File: src/rtl/alu32_exec_stage.sv
// Registered execute stage around the combinational alu32: operand slot (S1),
// result buffer (S2) with valid/ready on both sides, sticky flags and an op counter.
module alu32_exec_stage #(
   parameter int TAG_W = 4,
   parameter int CNT_W = 16
) (
   input  logic             clk,
   input  logic             reset,
   input  logic             in_valid,
   output logic             in_ready,
   input  logic [31:0]      in_a,
   input  logic [31:0]      in_b,
   input  logic [2:0]       in_op,
   input  logic [TAG_W-1:0] in_tag,
   output logic [31:0]      alu_a,
   output logic [31:0]      alu_b,
   output logic [2:0]       alu_op,
   input  logic [31:0]      alu_result,
   input  logic             alu_c,
   input  logic             alu_n,
   input  logic             alu_z,
   input  logic             alu_v,
   output logic             out_valid,
   input  logic             out_ready,
   output logic [31:0]      out_result,
   output logic [3:0]       out_flags,
   output logic [TAG_W-1:0] out_tag,
   input  logic             flag_clr,
   output logic [3:0]       sticky_flags,
   output logic [CNT_W-1:0] op_count
);

   logic             s1_valid_reg;
   logic [31:0]      s1_a_reg;
   logic [31:0]      s1_b_reg;
   logic [2:0]       s1_op_reg;
   logic [TAG_W-1:0] s1_tag_reg;

   logic             out_valid_reg;
   logic [31:0]      out_result_reg;
   logic [3:0]       out_flags_reg;
   logic [TAG_W-1:0] out_tag_reg;
   logic [3:0]       sticky_reg;
   logic [3:0]       sticky_next;
   logic [CNT_W-1:0] count_reg;

   logic       s2_free;
   logic       s1_move;
   logic       accept;
   logic       drain;
   logic [3:0] alu_flags;

   assign s2_free   = !out_valid_reg || out_ready;
   assign s1_move   = s1_valid_reg && s2_free;
   assign in_ready  = !reset && (!s1_valid_reg || s2_free);
   assign accept    = in_valid && in_ready;
   assign drain     = out_valid_reg && out_ready;
   assign alu_flags = {alu_n, alu_z, alu_c, alu_v};

   // The ALU sees zeros whenever the operand slot is empty.
   assign alu_a  = s1_valid_reg ? s1_a_reg  : 32'd0;
   assign alu_b  = s1_valid_reg ? s1_b_reg  : 32'd0;
   assign alu_op = s1_valid_reg ? s1_op_reg : 3'd0;

   always_ff @(posedge clk) begin
      if (reset) begin
         s1_valid_reg <= 1'b0;
         s1_a_reg     <= '0;
         s1_b_reg     <= '0;
         s1_op_reg    <= '0;
         s1_tag_reg   <= '0;
      end else if (accept) begin
         s1_valid_reg <= 1'b1;
         s1_a_reg     <= in_a;
         s1_b_reg     <= in_b;
         s1_op_reg    <= in_op;
         s1_tag_reg   <= in_tag;
      end else if (s1_move) begin
         s1_valid_reg <= 1'b0;
      end
   end

   always_ff @(posedge clk) begin
      if (reset) begin
         out_valid_reg  <= 1'b0;
         out_result_reg <= '0;
         out_flags_reg  <= '0;
         out_tag_reg    <= '0;
      end else if (s1_move) begin
         out_valid_reg  <= 1'b1;
         out_result_reg <= alu_result;
         out_flags_reg  <= alu_flags;
         out_tag_reg    <= s1_tag_reg;
      end else if (drain) begin
         out_valid_reg  <= 1'b0;
      end
   end

   // A clear in the same cycle as a capture keeps only the newly captured flags.
   for (genvar gi = 0; gi < 4; gi++) begin : g_sticky
      always_comb begin
         sticky_next[gi] = sticky_reg[gi];
         if (flag_clr)
            sticky_next[gi] = 1'b0;
         if (s1_move)
            sticky_next[gi] = sticky_next[gi] | alu_flags[gi];
      end
   end

   always_ff @(posedge clk) begin
      if (reset) begin
         sticky_reg <= '0;
         count_reg  <= '0;
      end else begin
         sticky_reg <= sticky_next;
         if (drain)
            count_reg <= count_reg + 1'b1;
      end
   end

   assign out_valid    = out_valid_reg;
   assign out_result   = out_result_reg;
   assign out_flags    = out_flags_reg;
   assign out_tag      = out_tag_reg;
   assign sticky_flags = sticky_reg;
   assign op_count     = count_reg;

endmodule

File: config.mk
export PLATFORM = ihp-sg13g2
export DESIGN_NAME = alu32_exec_stage
export DESIGN_NICKNAME = d
export VERILOG_FILES = /design/src/rtl/alu32_exec_stage.sv
export SDC_FILE = /design/constraint.sdc
export NUM_CORES = 1
export LEC_CHECK = 0
export ABC_AREA = 1
export BUFFER_PORTS_ARGS = -buffer_cell sg13g2_buf_2
export CORE_MARGIN = 20
export CORE_UTILIZATION = 55
export DETAILED_ROUTE_END_ITERATION = 10
export GPL_ROUTABILITY_DRIVEN = 0
export GPL_TIMING_DRIVEN = 0
export PLACE_DENSITY_LB_ADDON = 0.2
export SETUP_SLACK_MARGIN = 0.1
export SLEW_MARGIN = 20
export SYNTH_ARGS = -nofsm -noshare
export SYNTH_HDL_FRONTEND = slang
export SYNTH_SLANG_ARGS = --single-unit
File: constraint.sdc
create_clock -name clk -period 3.85 [get_ports clk]
set_input_delay 0.1925 -clock clk [delete_from_list [all_inputs] [get_ports clk]]
set_output_delay 0.1925 -clock clk [all_outputs]
set_load 0.05 [all_outputs]
==> out/qor.yml, run 1 <==
status: "complete, but fails checks"
violations: "max-fanout violations"
fp.coreArea_um2: 19200
critPathKind: "flop to primary output"
yosysTopAreaCell: "dfrbpq_1"
ios: 241
grt_max_degree: 17
drv_cap: 0
crit_fanout: 8
grt_pass1_vias: 6277
ys_ff_latch: 133
wl_per_cell_um: 24.8
first_iter_violations: 470
yosysMostFrequentCell: "inv_1"
start_util_pct: 57.5
drive_above_1_share_pct: 24.2
vdd_drop_max_v: 0.00467
cts_tree: "built"
finish.utilization_pct: 86.4
clock-skew-final_ps: 9.32
synth-main-ff-cell: "dfrbpq_1"
place_hpwl_um: 22600
nNetsFinal: 1346
num_vias: 6237
synth_warnings: 1
drt.antenna.violating_nets: 0
antenna_found_initial: 0
dieArea_um2: 33000
cp.required_ps: 3660
power_density_nw_per_um2: 241
path_clk_slew_ps: 20
ys_top_cells_by_area: "dfrbpq_1, inv_1, o21ai_1, nand3_1, nand2_1"
avgSynthCellArea_um2: 15.1
synth_seq_area_share_pct: 59.1
slew-limit-headroom_pct: 90.6
viasPerCell: 5.04
tns_ps: 0
synth_area_um2: 11000
num_rows: 36
min-delay-path-class: "input pin to flop"
area_growth_pct: 50.4
slew_viol_final: 0
diodes: 0
die_width_um: 182
cp-start-kind: "flop"
grt_overflow: 0
ys_types: 18
drv_fanout: 1
clkSinkCount: 133
grt_usage_pct: 12.3
cts.path.max_buffers: 3
cts_made_buffers: 49
worst_pin_slew_ps: 236
rsz0062_at_grt: "false"
fin_crit_sh_pct: 48.2
synthTopCellsByCount: "inv_1, dfrbpq_1, o21ai_1"
yosys.area.top_type_share_pct: 59.1
syn_inst: 732
cts_root_buf: "buf_8"
portBuffers: 239
tap_cells: 0
dr.pass1.iters: 4
clkLatencyLatePin_ps: 370
post-route-min-period_ps: 1860
grt_pass1_wl_um: 45800
max_freq_ghz: 0.539
drc: 0
post-cts-setup-buffers: 0
setup_viol: 0
htree_levels: 5
end_kind: "primary output"
die_y_um: 182
wirelength_um: 30700
p_leak_nw: 313
worst_ep_arrival_time_ps: 1660
finalHoldViolCount: 0
-- routing by layer --
metal,up-vias,routed length [um],track usage (%)
Metal1,3249,-,-
Metal2,2802,16600,32.6
Metal3,186,12900,18.1
Metal4,0,1210,0.230
Metal5,-,0,0
-- power breakdown --
part	total, mW	internal, mW	switching [mW]
combinational	0.281	0.103	0.178
sequential	1.98	1.96	0.0245
clock	1.74	1.23	0.507
total	4.01	3.30	0.710
-- final timing paths --
check,start,to,slack [ps],cells past startpoint
setup reg to reg,s1_valid_reg,s1_tag_reg[1],2080,10
hold reg to reg,out_result[18],out_result[18],280,2
setup / recovery,s1_valid_reg,alu_b[2],1990,8
hold / removal,in_a[13],s1_a_reg[13],9,3
-- placed cells by master (no fill, tap or decap) --
| cell type | netlist | final |
|---|---|---|
| nor2_1 | 14 | 14 |
| nand2_2 | 3 | 3 |
| buf_2 | 0 | 239 |
| nand3_1 | 73 | 73 |
| o21ai_1 | 108 | 108 |
| nor2b_1 | 2 | 2 |
| nand2_1 | 88 | 88 |
| nand2b_2 | 1 | 1 |
| nand4_1 | 3 | 3 |
| buf_8 | 0 | 33 |
| buf_16 | 0 | 16 |
| nor2_2 | 3 | 3 |
| and2_1 | 1 | 1 |
| a21oi_1 | 47 | 47 |
| nor3_2 | 2 | 2 |
| dlygate4sd3_1 | 0 | 36 |
| nor3_1 | 14 | 14 |
| inv_1 | 189 | 194 |
| nor2b_2 | 2 | 2 |
| buf_1 | 48 | 92 |
| dfrbpq_1 | 133 | 133 |
| tiehi | 1 | 133 |
-- layout make-up --
type / instances / area [um2]
buffer: 48 / 348
timing repair buffer: 319 / 3080
multi-input combinational: 361 / 3130
clock inverter: 5 / 27.2
clock buffer: 49 / 1500
tie: 133 / 965
inverter: 189 / 1030
fill: 638 / 2610
sequential: 133 / 6520
-- worst max-delay path: stages, from the launching register on --
cell and delay [ps]:
dfrbpq_1 170, buf_1 160, buf_1 130, buf_1 200, buf_1 160, buf_1 190, nand2_1 110, inv_1 50
buf_2 150
-- cells by family after synthesis --
group,synth area share [%]
AOI/OAI and AO/OA,12.7
buffers and inverters,12.5
DFF,59.1
other,0.0658
and+or+nand+nor,15.7
-- what timing repair did --
action,4_1_cts,5_1_grt
hold buffers,34,2
endpoints found under the hold margin,34,2
gates resized for setup,0,0
-- per-stage QoR --
stage	setup WS (ps)	area (um2)	hold WS, ps	std cells	power [mW]
2_1_floorplan	2310	12000	272	864	2.14
3_3_place_gp	2260	14200	275	1103	2.23
3_5_place_dp	2070	14500	279	1147	2.24
4_1_cts	2000	16600	0.174	1235	4.00
5_1_grt	1820	16600	1.98	1237	4.11
6_report	1990	16600	8.90	1237	4.01
Note: power is estimated with default switching activity, not from simulation.
==> run 2: changes to the inputs <==
Settings changed: CORE_UTILIZATION 55 to 51.
Clock period 3.85 ns to 1.8 ns, I/O delays scaled along.
==> run 2 against run 1 <==
  * The run still ends with max-fanout violations unresolved
  * Worst hold slack gained 190 ps
  * Setup slack lost 1800 ps
  * Cell count grew 6.7%
  * Via count grew 14%
  * Non-clock buffer count grew 83
  * Clock skew shrank 2.0 ps
  * Critical path depth grew 1
  * Total power grew 120%
  * Wire length grew 17%
  * Flip-flop and latch count is the same
  * Die area grew 6.1%
  * Critical path type is now flop to flop
==> out/qor.yml, run 2 (synthesis gave the netlist of run 1 again) <==
status: "complete, but fails checks"
violations: "max-fanout violations"
clkLatencyLatePin_ps: 370
start_util_pct: 52.3
drt.antenna.violating_nets: 0
setup_ws_ps: 189
grt_max_degree: 17
wl_per_cell_um: 27.1
slew_viol_final: 0
crit_slowest_cell: "nand4_1"
power_frac_seq_pct: 48.7
p_sw_share_pct: 18.1
post-route-min-period_ps: 1610
num-fill-cells: 712
finalHoldViolCount: 0
drive_above_1_share_pct: 23.6
multi_input_area_um2: 3140
critPathKind: "flop to flop"
crit_fanout: 5
wirelength_metal2_um: 19000
portBuffers: 239
setup_viol: 0
slew-limit-headroom_pct: 90.2
dieArea_um2: 35000
viasPerCell: 5.41
htree_levels: 5
path_cells: "nand2_2 > nor2_2 > nand4_1 > nor3_2 > nand4_1 > nor3_2 > nand3_1 > nand2b_2 > nor2b_2"
wirelength_um: 35800
cp-start-kind: "flop"
tap_cells: 0
critical_path.top_delay_family: "simple AND/OR/NAND/NOR gates"
clock-skew-final_ps: 7.36
area_growth_pct: 62.5
max_freq_ghz: 0.621
cts.path.max_buffers: 3
slowest_delay_ps: 230
num_rows: 38
finish.utilization_pct: 85.0
wl_metal4_um: 2700
fin_crit_sh_pct: 89.5
tns_ps: 0
first_iter_violations: 634
pwr-share-comb_pct: 8.4
clockPowerShare_pct: 42.9
path_buf_inv: 0
end_kind: "flop"
worst_ep_arrival_time_ps: 1850
cts_tree: "built"
grt_pass1_wl_um: 51600
rsz0062_at_grt: "false"
drc: 0
grt_overflow: 0
place_hpwl_um: 22200
cts_root_buf: "buf_8"
p_int_mw: 7.14
cts_made_buffers: 49
power_density_nw_per_um2: 486
die_y_um: 187
cp.required_ps: 2040
dr.pass1.iters: 5
final_common_cell: "buf_2"
drv_cap: 0
metal3RoutedLength_um: 14100
p_leak_nw: 373
vdd_drop_max_v: 0.00943
antenna_found_initial: 0
nNetsFinal: 1429
grt_pass1_vias: 6847
min-delay-path-class: "input pin to flop"
worst_pin_slew_ps: 245
power_switching_mw: 1.58
die_width_um: 187
ios: 241
clkSinkCount: 133
grt_usage_pct: 13.5
timing.hold.ws_ps: 199
num_vias: 7136
diodes: 0
seqCellArea_um2: 6520
mostFrequentLayoutCells: "buf_2, inv_1, tiehi"
fp.coreArea_um2: 21100
place_ws_ps: 15.4
path_clk_slew_ps: 30
drv_fanout: 1
run 2: cell types whose count changed in the layout (fill, tap and decap cells not counted):
cell,previous run,this run
buf_2,239,248
buf_1,92,88
dfrbpq_1,133,132
nor3_1,14,13
nor3_2,2,3
dfrbpq_2,0,1
dlygate4sd3_1,36,112
buf_4,0,2
run 2: worst min-delay path: stages:
cell     delay (ps)
buf_2            50
nand2_1          40
buf_2           140
buf_1           110
nand3_1          40
o21ai_1          40
run 2: timing repair:
action	CTS	global route
gates resized for setup	4	11
hold buffers	112	0
pin swaps	0	5
hold endpoints to repair	117	0
setup buffers	1	6
setup endpoints to repair	61	66
run 2: path summary, 6_finish.rpt:
check / from / end / slack, ps / cells past startpoint
worst max-delay path: out_valid / op_count[15] / 190 / 9
worst min-delay path: in_valid / s1_b_reg[23] / 200 / 6
worst max register to register: out_valid / op_count[15] / 190 / 9
worst min register to register: out_result[23] / out_result[23] / 290 / 2
run 2: layer usage:
metal | track usage (%) | share of wire, % | up-vias
Metal1 | - | - | 3425
Metal5 | 0 | 0.042 | -
Metal3 | 18.5 | 39 | 355
Metal2 | 35.6 | 53 | 3352
Metal4 | 1.93 | 7.5 | 4
run 2: cell type report:
class | instances | area share [%]
clock inverter | 5 | 0.152
timing repair buffer | 402 | 24.5
tie | 133 | 5.38
inverter | 189 | 5.74
sequential | 133 | 36.3
buffer | 48 | 1.96
multi-input combinational | 361 | 17.5
clock buffer | 49 | 8.39
run 2: power groups by stage:
stage	registers (mW)	clock network [mW]	logic, mW
after floorplan	4.33	0	0.234
after global placement	4.26	0	0.499
after detailed placement	4.27	0	0.529
after CTS	4.24	3.73	0.685
after global routing	4.26	3.90	0.779
final	4.25	3.74	0.729
run 2: through the flow:
step / power (mW) / instances / area, um2
finish: 8.72 / 1320 / 17900
global placement: 4.76 / 1103 / 14200
detailed placement: 4.80 / 1147 / 14500
floorplan: 4.57 / 864 / 12000
global route: 8.94 / 1320 / 17900
CTS: 8.66 / 1314 / 17900
==> run 3: changes to the inputs <==
Settings changed: ABC_CLOCK_PERIOD_IN_PS set to 1800, PLACE_DENSITY set to 0.79, PLACE_DENSITY_LB_ADDON 0.2 to unset.
==> run 3 against run 2 <==
  * Critical path type is now flop to primary output
  * Wire length grew 2.1%
  * Critical path depth fell by 1
  * Largest power group unchanged
  * Sequential power hardly changed
  * Non-clock buffer count fell by 8
  * Clock power barely moved
  * The flow still finishes with violations (max-fanout violations)
==> out/qor.yml, run 3 (synthesis gave the netlist of run 1 again) <==
path_cells: "buf_2 > buf_1 > buf_4 > buf_1 > buf_2 > nand2_1 > inv_1 > buf_2"
max_freq_ghz: 0.626
clockPowerShare_pct: 43.0
clkSinkCount: 133
slowest_delay_ps: 170
viasPerCell: 5.39
slew-limit-headroom_pct: 91.4
end_kind: "primary output"
slew_viol_final: 0
finish.utilization_pct: 84.6
r2r_setup_slack_ps: 230
cts_made_buffers: 49
fin_cells: 1312
cp.required_ps: 1710
diodes: 0
first_iter_violations: 552
setup_viol: 0
p_int_mw: 7.14
nNetsFinal: 1421
drv_cap: 0
rsz0062_at_grt: "false"
wl_metal4_um: 3340
crit_fanout: 8
tap_cells: 0
ios: 241
place_ws_ps: 57.8
cp-endpoint: "alu_b[25]"
crit_slowest_cell: "dfrbpq_1"
status: "complete, but fails checks"
portBuffers: 239
place_hpwl_um: 22400
critPathKind: "flop to primary output"
clock-skew-final_ps: 6.21
mostFrequentLayoutCells: "buf_2, inv_1, dfrbpq_1, tiehi, dlygate4sd3_1"
htree_levels: 5
power_density_nw_per_um2: 490
wl_per_cell_um: 27.8
place_inst: 1147
grt_max_degree: 17
num-fill-cells: 701
num_vias: 7077
wirelength_um: 36500
fin_crit_sh_pct: 88.7
metal4_usage_pct: 2.17
min-delay-path-class: "input pin to flop"
crit_start: "s1_valid_reg"
die_y_um: 187
finalHoldViolCount: 0
grt_overflow: 0
die_width_um: 187
power_switching_mw: 1.60
start_util_pct: 52.3
grt_pass1_vias: 6977
setup_ws_ps: 203
cp-start-kind: "flop"
antenna_found_initial: 0
fp.coreArea_um2: 21100
num_rows: 38
dieArea_um2: 35000
cts.path.max_buffers: 3
grt_pass1_wl_um: 53100
dr.pass1.iters: 5
clkLatencyLatePin_ps: 370
vdd_drop_max_v: 0.0162
r2r-end: "op_count[15]"
multi_input_area_um2: 3130
path_clk_slew_ps: 30
drc: 0
grt_usage_pct: 13.9
cpMostUsedCell: "buf_2"
seqCellArea_um2: 6520
cts_root_buf: "buf_8"
violations: "max-fanout violations"
post-route-min-period_ps: 1600
metal3RoutedLength_um: 13800
metal2_usage_pct: 37.7
grt_most_used_layer: "Metal2"
worst_ep_arrival_time_ps: 1510
drt.antenna.violating_nets: 0
drv_fanout: 1
metal3_usage_pct: 18.2
drive_above_1_share_pct: 23.6
wirelength_metal2_um: 19400
power_frac_seq_pct: 48.6
worst_pin_slew_ps: 217
cts_tree: "built"
p_sw_share_pct: 18.3
final_common_cell: "buf_2"
reg2reg_depth: 10
pwr-share-comb_pct: 8.4
p_leak_nw: 379
area_growth_pct: 61.7
total_power_mw: 8.74
r2r_start: "out_valid"
tns_ps: 0
## run 3: worst min path at each step
stage	endpoint	depth (start not counted)	from
finish	s1_b_reg[18]	6	in_valid
global route	s1_tag_reg[3]	6	in_valid
CTS	s1_b_reg[18]	6	in_valid
detailed placement	s1_a_reg[16]	3	in_a[16]
global placement	s1_b_reg[8]	3	in_b[8]
floorplan	s1_a_reg[0]	2	in_a[0]
## run 3: cell type report
class                      instances  area share [%]
tie                              133            5.41
clock buffer                      49            8.43
timing repair buffer             394            24.2
sequential                       133            36.5
multi-input combinational        361            17.6
clock inverter                     5           0.153
inverter                         189            5.77
buffer                            48            1.97
## run 3: what timing repair did
action	CTS	global route
endpoints found under the hold margin	117	0
pin swaps	0	1
hold buffers	110	0
setup buffers	0	1
endpoints found under the setup margin	76	90
resized for setup	5	6
## run 3: power groups by stage
stage / clock network [mW] / registers, mW / logic [mW]
floorplan: 0 / 4.33 / 0.234
global placement: 0 / 4.27 / 0.497
detailed placement: 0 / 4.27 / 0.528
CTS: 3.73 / 4.24 / 0.685
global route: 3.91 / 4.26 / 0.785
finish: 3.76 / 4.25 / 0.731
## run 3: per-layer routing
| layer | part of all wire [%] | vias to the layer above |
|---|---|---|
| Metal5 | 0 | - |
| Metal4 | 9.1 | 0 |
| Metal3 | 38 | 405 |
| Metal2 | 53 | 3277 |
| Metal1 | - | 3395 |
## run 3: metrics by stage
stage	hold slack [ps]	area (um2)
after global placement	264	14200
after detailed placement	265	14500
after floorplan	201	12000
after global routing	203	17800
after CTS	235	17800
final	188	17800
## run 3: worst max-delay path, delay by kind of cell (launching register included)
family | cells | cell delay [ps]
and+or+nand+nor | 1 | 110
buffers and inverters | 7 | 870
DFF | 1 | 170
